==> src/rtl/run_det_pkg.sv <==
// rtl/run_det_pkg.sv - shared state encoding and output mode constants for run_detector
package run_det_pkg;

  typedef enum logic [1:0] {
    IDLE,
    RUN,
    HIT,
    HOLD
  } run_state_t;

  localparam logic MODE_LEVEL = 1'b0;
  localparam logic MODE_PULSE = 1'b1;

endpackage

==> src/rtl/sat_counter.sv <==
// rtl/sat_counter.sv - saturating up-counter with synchronous clear
module sat_counter #(
  parameter int W = 4
) (
  input  logic         clk,
  input  logic         reset,
  input  logic         inc,
  input  logic         clr,
  output logic [W-1:0] q
);

  // A clear that coincides with an increment leaves the count at 1.
  always_ff @(posedge clk or negedge reset) begin
    if (!reset) begin
      q <= '0;
    end else if (clr) begin
      q <= inc ? W'(1) : '0;
    end else if (inc && (q != '1)) begin
      q <= q + W'(1);
    end
  end

endmodule

==> src/rtl/run_detector.sv <==
// rtl/run_detector.sv - consecutive-bit run detector with level/pulse flag and run statistics
import run_det_pkg::*;

module run_detector #(
  parameter int RUN_LEN = 3,
  parameter int CNT_W   = 4,
  parameter int HIT_W   = 8
) (
  input  logic             clk,
  input  logic             reset,
  input  logic             en,
  input  logic             in_bit,
  input  logic             target,
  input  logic             mode,
  input  logic             clr_hits,
  output logic             out_bit,
  output logic [CNT_W-1:0] run_len,
  output logic [HIT_W-1:0] hits
);

  localparam logic [CNT_W-1:0] LAST_RUN = CNT_W'(RUN_LEN - 1);

  run_state_t state, state_nxt;
  logic       target_q;
  logic       target_chg;
  logic       match;
  logic       miss;
  logic       out_q;
  logic       out_nxt;
  logic       hit_entry;

  // A target change discards the sample of that cycle.
  assign target_chg = (target != target_q);
  assign match      = en && (in_bit == target) && !target_chg;
  assign miss       = en && (in_bit != target) && !target_chg;
  assign hit_entry  = (state_nxt == HIT);

  always_comb begin
    state_nxt = state;
    if (target_chg || miss) begin
      state_nxt = IDLE;
    end else if (match) begin
      case (state)
        IDLE:     state_nxt = (RUN_LEN == 1) ? HIT : RUN;
        RUN:      state_nxt = (run_len == LAST_RUN) ? HIT : RUN;
        HIT:      state_nxt = HOLD;
        HOLD:     state_nxt = HOLD;
        default:  state_nxt = IDLE;
      endcase
    end else if (state == HIT) begin
      state_nxt = HOLD;
    end
  end

  always_comb begin
    out_nxt = 1'b0;
    if (state_nxt == HIT) begin
      out_nxt = 1'b1;
    end else if ((state_nxt == HOLD) && (mode == MODE_LEVEL)) begin
      out_nxt = 1'b1;
    end
  end

  always_ff @(posedge clk or negedge reset) begin
    if (!reset) begin
      state    <= IDLE;
      target_q <= 1'b0;
      out_q    <= 1'b0;
    end else begin
      state    <= state_nxt;
      target_q <= target;
      out_q    <= out_nxt;
    end
  end

  assign out_bit = out_q;

  sat_counter #(.W(CNT_W)) u_run_cnt (
    .clk   (clk),
    .reset (reset),
    .inc   (match),
    .clr   (target_chg || miss),
    .q     (run_len)
  );

  sat_counter #(.W(HIT_W)) u_hit_cnt (
    .clk   (clk),
    .reset (reset),
    .inc   (hit_entry),
    .clr   (clr_hits),
    .q     (hits)
  );

endmodule

==> config.mk <==
export PLATFORM = asap7
export DESIGN_NAME = run_detector
export DESIGN_NICKNAME = d
export VERILOG_FILES = /design/src/rtl/run_det_pkg.sv /design/src/rtl/sat_counter.sv /design/src/rtl/run_detector.sv
export SDC_FILE = /design/constraint.sdc
export NUM_CORES = 1
export LEC_CHECK = 0
export BUFFER_PORTS_ARGS = -buffer_cell BUFx2_ASAP7_75t_R
export CORE_ASPECT_RATIO = 1.2
export CORE_MARGIN = 1
export CORE_UTILIZATION = 57
export CORNER = TC
export CTS_BUF_LIST = BUFx4_ASAP7_75t_R BUFx8_ASAP7_75t_R BUFx16f_ASAP7_75t_R
export CTS_CLUSTER_DIAMETER = 5
export DETAILED_ROUTE_END_ITERATION = 8
export PLACE_DENSITY = 0.79
export SLEW_MARGIN = 20
export SYNTH_ARGS = -nofsm -noshare
export SYNTH_HDL_FRONTEND = slang
export SYNTH_SLANG_ARGS = --single-unit
==> constraint.sdc <==
# times in ps, capacitances in fF
create_clock -name clk -period 710 [get_ports clk]
set_input_delay 142 -clock clk [delete_from_list [all_inputs] [get_ports clk]]
set_output_delay 142 -clock clk [all_outputs]
set_load 1 [all_outputs]
==> Word level (Yosys, flattened, before mapping) <==
Index checks and enable logic that the tools add are counted.
{ "totals": {"elab_cells": 45, "reg_bits": 16} }
{ "classes": {"eq_ne": 11, "add_sub_neg": 2, "n_bitwise": 1, "n_mux": 13, "n_reduce_logical": 13} }
{ "ops": {"columns": ["op", "n"], "rows": [
  ["$mux 8", 2],
  ["$add 8x1->8 const B", 1],
  ["$eq 2x2->1 const B", 4],
  ["$mux 2", 4],
  ["$mux 4", 2],
  ["$ne 8x8->1 const B", 1],
  ["$logic_and 1x1->1", 7],
  ["$pmux 2 s3", 1],
  ["$add 4x1->4 const B", 1],
  ["$eq 4x2->1 const B", 1],
  ["$mux 1", 4],
  ["$ne 4x4->1 const B", 1],
  ["$reduce_bool 2->1", 2],
  ["$eq 2x1->1 const B", 1],
  ["$logic_not 2->1", 1],
  ["$ne 1x1->1", 2],
  ["$reduce_or 2->1", 1],
  ["$eq 1x1->1", 1],
  ["$logic_not 1->1", 1],
  ["$logic_or 1x1->1", 1],
  ["$not 1->1", 1]
]} }

==> Longest topological paths before layout <==
Gate-level depths: netlist of run 1.
{ "logic_depth": {"depth_word": 9, "depth_mapped": 6} }

==> Cells and area by module <==
From an unflattened synthesis of run 1, not the netlist that was laid out.
{ "hier_totals": {"cells_unflattened": 105, "area_unflattened_um2": 13.720} }
{ "modules_own_cells": {"columns": ["module", "area_each_um2", "cells_each", "seq_area_each_um2", "instances"], "rows": [
  ["sat_counter at u_hit_cnt", 6.532, 49, 3.033, 1],
  ["run_detector", 3.980, 33, 1.516, 1],
  ["sat_counter at u_run_cnt", 3.208, 23, 1.516, 1]
]} }

==> Least setup slack after synthesis of run 1 <==
Ideal clock, no wire load.
{ "synth_timing": {"kind": "input to register", "from": "input port en", "to": "register u_hit_cnt.q[5]", "t_required_ps": 690.0, "arrival_ps": 298.1, "cell_stages": 6, "setup_slack_ps": 391.9, "cell_sequence": "INVx1 > OR4x2 > AO21x2 > BUFx12f > OAI21x1 > AND3x2"} }
{ "synth_between": {"elab_chain_cells": 7} }
{ "synth_lines": {"columns": ["item", "line", "text"], "rows": [
  ["start, declared", "run_detector.sv:11", "input logic en,"],
  ["$logic_and 1x1->1 (on tied branches) (2 in a row)", "run_detector.sv:34, run_detector.sv:35", null],
  ["$mux 2 / $logic_or 1x1->1 (equally long branches)", "run_detector.sv:42, run_detector.sv:40", null],
  ["$mux 2 (*)", "run_detector.sv:40", "if (target_chg || miss) begin"],
  ["$eq 2x2->1 (*)", "run_detector.sv:36", "assign hit_entry = (state_nxt == HIT);"],
  ["$logic_and 1x1->1 (*)", "sat_counter.sv:18", "end else if (inc && (q != '1)) begin"],
  ["$reduce_bool 2->1 (no line) (*)", null, null],
  ["end signal, assigned", "sat_counter.sv:17", "q <= inc ? W'(1) : '0;"],
  ["end signal, assigned", "sat_counter.sv:19", "q <= q + W'(1);"],
  ["end, declared", "sat_counter.sv:9", "output logic [W-1:0] q"]
]} }
Mark *: on every way between the ends. The rest lies on a longest branch, timed or not.
A chain may end at the register's enable or synchronous reset.

==> Worst setup path after layout of run 1 <==
{ "layout_timing": {"from": "register u_hit_cnt.q[0]", "to": "output port hits[0]"} }
{ "layout_lines": {"columns": ["item", "line", "text"], "rows": [
  ["end, declared", "run_detector.sv:18", "output logic [HIT_W-1:0] hits"]
]} }
No word-level cell between the ends.

==> results of run 1 <==
==> cell families after synthesis <==
logic type	count (synthesis)	share of synthesized area (%)
compound gates	24	20.36
other cells	1	0.3165
simple gates	38	25.53
flops	16	43.88
buf+inv	19	8.755
xor+xnor	1	1.160
==> cells in the mapped netlist, types with 3 or more instances <==
master       instances
DFFASRHQNx1         16
OR3x1                8
AO21x1               3
OAI21x1              6
INVx1               15
OA21x2               3
OR4x1                6
OA211x2              4
AOI21x1              3
NOR2x1               6
OR2x2                3
NAND2x1              3
AND2x2               5
AND3x2               3
==> through the flow <==
step                hold WS [ps]  total power, mW  setup WS (ps)  cell area, sq um  std cells
floorplan                  59.09          0.01918          391.9             14.48        114
global placement           63.39          0.02090          367.8             16.56        169
detailed placement         64.29          0.02095          364.4             16.56        169
CTS                        63.94          0.04175          386.8             17.04        173
global route               66.67          0.04318          381.1             17.04        173
finish                     64.12          0.04146          387.4             17.04        173
==> final timing paths <==
path,start,end,cells after the start
worst max-delay path,u_hit_cnt.q[0]$_DFFE_PN0P_,hits[0],2
worst min-delay path,u_hit_cnt.q[7]$_DFFE_PN0P_,u_hit_cnt.q[7]$_DFFE_PN0P_,1
worst max register to register,u_run_cnt.q[2]$_DFFE_PN0P_,u_hit_cnt.q[5]$_DFFE_PN0P_,5
worst min register to register,u_hit_cnt.q[7]$_DFFE_PN0P_,u_hit_cnt.q[7]$_DFFE_PN0P_,1
max in group asynchronous,reset,u_hit_cnt.q[2]$_DFFE_PN0P_,1
min in group asynchronous,reset,target_q$_DFF_PN0_,1
==> metal layers <==
metal	track usage, %	vias to the layer above	share of wire (%)
M2	12.70	547	31
M4	2.285	12	8.7
M7	0	-	0
M6	0	0	0
M5	3.731	0	4.1
M1	-	395	-
M3	15.61	56	55
==> registers in the layout (all words and copies together), names as in the netlist <==
register and flops:
u_run_cnt.q 4, target_q 1, state 2, out_bit 1
u_hit_cnt.q 8
==> final cells by class <==
type                       instances  area [sq um]  area share (%)
clock buffer                       4        0.4811           2.823
inverter                          17        0.8019           4.705
multi-input combinational         63         6.503           38.15
sequential                        16         6.065           35.59
tap                               38         1.108           6.501
tie                               16        0.6998           4.106
timing repair buffer              19         1.385           8.127
==> power by group through the flow <==
stage / sequential, mW / combinational, mW / clock (mW)
after floorplan: 0.0159 / 0.00323 / 0
after global placement: 0.0160 / 0.00492 / 0
after detailed placement: 0.0160 / 0.00496 / 0
after CTS: 0.0155 / 0.00497 / 0.0213
after global routing: 0.0155 / 0.00527 / 0.0224
final: 0.0155 / 0.00501 / 0.0209
==> critical path, delay by kind of cell, from the launching register on <==
family	cells	cell delay (ps)
buf+inv	2	40
flops	1	90
==> results.sh, run 1 <==
export IMPL_cts_root_buf="BUFx4"
export IMPL_m2_length_um=75
export IMPL_max_stage_delay_ps=90
export IMPL_async_flop_share_pct=100.0
export IMPL_critPathArrivalTime_ps=181
export IMPL_post_drt_wl_per_cell_um=1.399
export IMPL_critPathLaunchType="flop"
export IMPL_synthDistinctLibCells=29
export IMPL_cts_max_path_buffers=2
export IMPL_start_util_pct=60.85
export IMPL_maxSlewHeadroom_pct=76.27
export IMPL_gp_routability_congestion=0.5011
export IMPL_fmax_mhz=3100
export IMPL_worstPathRequired_ps=568
export IMPL_avgViaCountPerCell=5.838
export IMPL_nets=143
export IMPL_clock_latency_ps=50
export IMPL_ys_dominant_reg_cell="DFFASRHQNx1"
export IMPL_tritoncts="done"
export IMPL_post_cts_setup_buffers=0
export IMPL_finalHoldViolCount=0
export IMPL_rsz0062_at_grt="false"
export IMPL_ios=20
export IMPL_worstMarginPinSlew_ps=75.95
export IMPL_clock_sinks=16
export IMPL_syn_area_sq_um=13.82
export IMPL_cp_slowest_cell="DFFASRHQNx1"
export IMPL_p_seq_share_pct=37.5
export IMPL_ys_ff_latch=16
export IMPL_placementRows=19
export IMPL_path_cells="INVx1 > BUFx2"
export IMPL_min_period_ps=322.6
export IMPL_dr_wl_m3_um=134
export IMPL_ys_warn_count=1
export IMPL_drv_slew=0
export IMPL_r2r_slack_ps=436
export IMPL_vias=1010
export IMPL_cap_violations=0
export IMPL_ys_seq_area_share_pct=43.88
export IMPL_final_cell_mix="BUFx2, DFFASRHQNx1, TIEHIx1, INVx1, OR3x1"
export IMPL_pwr_share_comb_pct=12.1
export IMPL_finalSetupTns_ps=0
export IMPL_power_density_nw_per_um2=2432
export IMPL_grt_max_degree=17
export IMPL_cts_buffers=3
export IMPL_power_switching_uw=11.95
export IMPL_power_share_switching_pct=28.83
export IMPL_hp_class="flop to flop"
export IMPL_clkTransAtPathRegs_ps=20
export IMPL_ys_top_cells_by_area="DFFASRHQNx1, OAI21x1, OR3x1, INVx1, OR4x1"
export IMPL_status="finished, final reports clean"
export IMPL_vdd_drop_max_mv=1.164
export IMPL_fillers=129
export IMPL_drc=0
export IMPL_syn_to_final_growth_pct=23.31
export IMPL_avgSynthCellArea_sq_um=0.1396
export IMPL_synthCells=99
export IMPL_grt_pass1_vias=996
export IMPL_end_kind="primary output"
export IMPL_final_core_util_pct=75.03
export IMPL_io_buffers=19
export IMPL_p_clk_share_pct=50.4
export IMPL_dieArea_sq_um=48.02
export IMPL_routed_wl_um=242
export IMPL_grt_first_pass_wirelength_um=413
export IMPL_synth_largest_area_cell="DFFASRHQNx1"
export IMPL_p_leak_nw=12.20
export IMPL_cts_resized=0
export IMPL_synth_top_area_share_pct=43.88
export IMPL_diodes=0
export IMPL_dr_wl_m4_um=21
export IMPL_hpwl_um=191.8
export IMPL_die_x_um=6.495
export IMPL_layout_commonest_cell="BUFx2"
export IMPL_cts_hold_buf=0
export IMPL_final_antenna_net_count=0
export IMPL_drt_iter0_drc=7
export IMPL_critPathMaxFanout=9
export IMPL_finalSetupViolations=0
export IMPL_first_pass_iters=2
export IMPL_drive_above_1_share_pct=35.56
export IMPL_finalCritPeriodShare_pct=45.44
export IMPL_grt_usage_pct=7.004
export IMPL_p_int_uw=29.49
export IMPL_critPathKind="flop to primary output"
export IMPL_skew_ps=2.491
export IMPL_die_h_um=7.394
export IMPL_grt_overflow=0
export IMPL_core_area_sq_um=22.72
export IMPL_htree_levels=1
No activity file was read; power rests on OpenSTA's default activity.
==> run 2: changes to the inputs <==
--- a/config.mk
+++ b/config.mk
@@ -8,12 +8,12 @@
 export BUFFER_PORTS_ARGS = -buffer_cell BUFx2_ASAP7_75t_R
 export CORE_ASPECT_RATIO = 1.2
 export CORE_MARGIN = 1
-export CORE_UTILIZATION = 57
+export CORE_UTILIZATION = 55
 export CORNER = TC
 export CTS_BUF_LIST = BUFx4_ASAP7_75t_R BUFx8_ASAP7_75t_R BUFx16f_ASAP7_75t_R
 export CTS_CLUSTER_DIAMETER = 5
 export DETAILED_ROUTE_END_ITERATION = 8
-export PLACE_DENSITY = 0.79
+export PLACE_DENSITY = 0.77
 export SLEW_MARGIN = 20
 export SYNTH_ARGS = -nofsm -noshare
 export SYNTH_HDL_FRONTEND = slang
==> constraint.sdc (replaced) <==
# times in ps, capacitances in fF
create_clock -name clk -period 330 [get_ports clk]
set_input_delay 66 -clock clk [delete_from_list [all_inputs] [get_ports clk]]
set_output_delay 66 -clock clk [all_outputs]
set_load 1 [all_outputs]
==> run 2 against run 1 <==
Wire length is 0.83% lower. Sequential cell count unchanged. Sequential power up 120%. Clock power is 110% higher. Critical path type is now flop to flop. Highest routed layer unchanged.
==> results.sh, run 2 (synthesized netlist as in run 1, its figures left out) <==
export IMPL_rsz0062_at_grt="false"
export IMPL_maxSlewHeadroom_pct=76.64
export IMPL_dp_cells=171
export IMPL_finalSetupViolations=0
export IMPL_io_buffers=19
export IMPL_p_int_uw=63.44
export IMPL_end_kind="flop"
export IMPL_drt_iter0_drc=9
export IMPL_cts_hold_buf=0
export IMPL_routed_wl_um=240
export IMPL_regMostFlops="u_hit_cnt.q"
export IMPL_grt_busiest_layer="M2"
export IMPL_power_switching_uw=25.05
export IMPL_layout_commonest_cell="BUFx2"
export IMPL_rr_worst_depth=5
export IMPL_worstMarginPinSlew_ps=74.74
export IMPL_worstPathRequired_ps=375
export IMPL_grt_pass1_vias=952
export IMPL_clkTransAtPathRegs_ps=19
export IMPL_die_x_um=6.576
export IMPL_gp_routability_congestion=0.4930
export IMPL_critPathKind="flop to flop"
export IMPL_grtUsagem4_pct=2.354
export IMPL_grt_first_pass_wirelength_um=408
export IMPL_ios=20
export IMPL_avgViaCountPerCell=5.749
export IMPL_fin_cells=175
export IMPL_finalCritPeriodShare_pct=83.42
export IMPL_cp_slowest_cell="DFFASRHQNx1"
export IMPL_vdd_drop_max_mv=2.398
export IMPL_clock_latency_ps=50
export IMPL_status="finished, final reports clean"
export IMPL_core_area_sq_um=24.49
export IMPL_dr_wl_m3_um=122
export IMPL_path_delay_family="compound AO/OA/AOI/OAI gates"
export IMPL_drc=0
export IMPL_skew_ps=2.086
export IMPL_vias=1006
export IMPL_critPathArrivalTime_ps=320
export IMPL_first_pass_iters=2
export IMPL_cts_buffers=3
export IMPL_cap_violations=0
export IMPL_p_clk_share_pct=50.0
export IMPL_dieArea_sq_um=49.26
export IMPL_m3_usage_pct=12.73
export IMPL_post_cts_setup_buffers=0
export IMPL_syn_to_final_growth_pct=23.73
export IMPL_cp_buffers_inverters=1
export IMPL_finalSetupTns_ps=0
export IMPL_reg_largest_list="u_hit_cnt.q (8), u_run_cnt.q (4), state (2)"
export IMPL_tritoncts="done"
export IMPL_largest_reg_flops=8
export IMPL_post_drt_wl_per_cell_um=1.371
export IMPL_htree_levels=1
export IMPL_p_leak_nw=12.20
export IMPL_fin_hold_ws_ps=19.42
export IMPL_clock_sinks=16
export IMPL_start_util_pct=56.43
export IMPL_final_antenna_net_count=0
export IMPL_die_h_um=7.491
export IMPL_hp_class="input port to asynchronous set/reset pin"
export IMPL_crit_cells=5
export IMPL_p_seq_share_pct=37.8
export IMPL_m2_length_um=85
export IMPL_min_period_ps=275.3
export IMPL_diodes=0
export IMPL_cts_max_path_buffers=2
export IMPL_final_cell_mix="BUFx2, DFFASRHQNx1, TIEHIx1, INVx1, OR3x1"
export IMPL_critPathMaxFanout=16
export IMPL_placementRows=20
export IMPL_power_density_nw_per_um2=5175
export IMPL_grt_use_m2_pct=13.68
export IMPL_path_cells="INVx4 > OR5x1 > AO21x2 > OA211x2 > AO21x1"
export IMPL_nets=143
export IMPL_grt_overflow=0
export IMPL_fmax_mhz=3632
export IMPL_grt_max_degree=17
export IMPL_power_share_switching_pct=28.31
export IMPL_pwr_share_comb_pct=12.2
export IMPL_cts_resized=0
export IMPL_cts_root_buf="BUFx4"
export IMPL_drv_slew=0
export IMPL_dr_wl_m4_um=24
export IMPL_grt_usage_pct=6.284
export IMPL_critPathLaunchType="flop"
export IMPL_drive_above_1_share_pct=35.56
export IMPL_hpwl_um=184.8
export IMPL_max_stage_delay_ps=84
export IMPL_finalHoldViolCount=0
## run 2: path summary, 6_finish.rpt
kind                       slack (ps)                         end                        from
min in group clk                   22          target_q$_DFF_PN0_                      target
setup / recovery                   55  u_hit_cnt.q[2]$_DFFE_PN0P_  u_run_cnt.q[2]$_DFFE_PN0P_
setup reg to reg                   55  u_hit_cnt.q[2]$_DFFE_PN0P_  u_run_cnt.q[2]$_DFFE_PN0P_
hold reg to reg                    63  u_hit_cnt.q[7]$_DFFE_PN0P_  u_hit_cnt.q[7]$_DFFE_PN0P_
hold / removal                     19  u_run_cnt.q[0]$_DFFE_PN0P_                       reset
max in group asynchronous         291  u_hit_cnt.q[2]$_DFFE_PN0P_                       reset
## run 2: final cells by class
type	instances	area (sq um)
Timing Repair Buffer	19	1.385
Clock buffer	4	0.4811
Inverter	17	0.8019
Sequential cell	16	6.065
Tap cell	40	1.166
Multi-Input combinational cell	63	6.503
Tie cell	16	0.6998
Fill cell	140	7.392
## run 2: power groups by stage
| stage | Sequential [mW] | Combinational (mW) | Clock [mW] |
|---|---|---|---|
| global route | 0.0335 | 0.0114 | 0.0462 |
| finish | 0.0335 | 0.0108 | 0.0443 |
| detailed placement | 0.0344 | 0.0107 | 0 |
| global placement | 0.0344 | 0.0105 | 0 |
| CTS | 0.0335 | 0.0108 | 0.0445 |
| floorplan | 0.0343 | 0.00694 | 0 |
## run 2: metal layers
layer | share of wire (%) | up-vias
M5 | 2.9 | 0
M6 | 0 | 0
M7 | 0 | -
M4 | 10 | 8
M1 | - | 395
M2 | 35 | 546
M3 | 51 | 57
## run 2: metrics by stage
step | cell area (sq um) | util (%) | worst slack (ps) | total power [mW]
floorplan | 14.48 | - | 64.88 | 0.04125
CTS | 17.10 | 69.82 | 56.39 | 0.08869
global placement | 16.62 | 67.86 | 62.28 | 0.04490
detailed placement | 16.62 | 67.86 | 59.26 | 0.04512
finish | 17.10 | 69.82 | 54.70 | 0.08851
global route | 17.10 | 69.82 | 49.55 | 0.09104
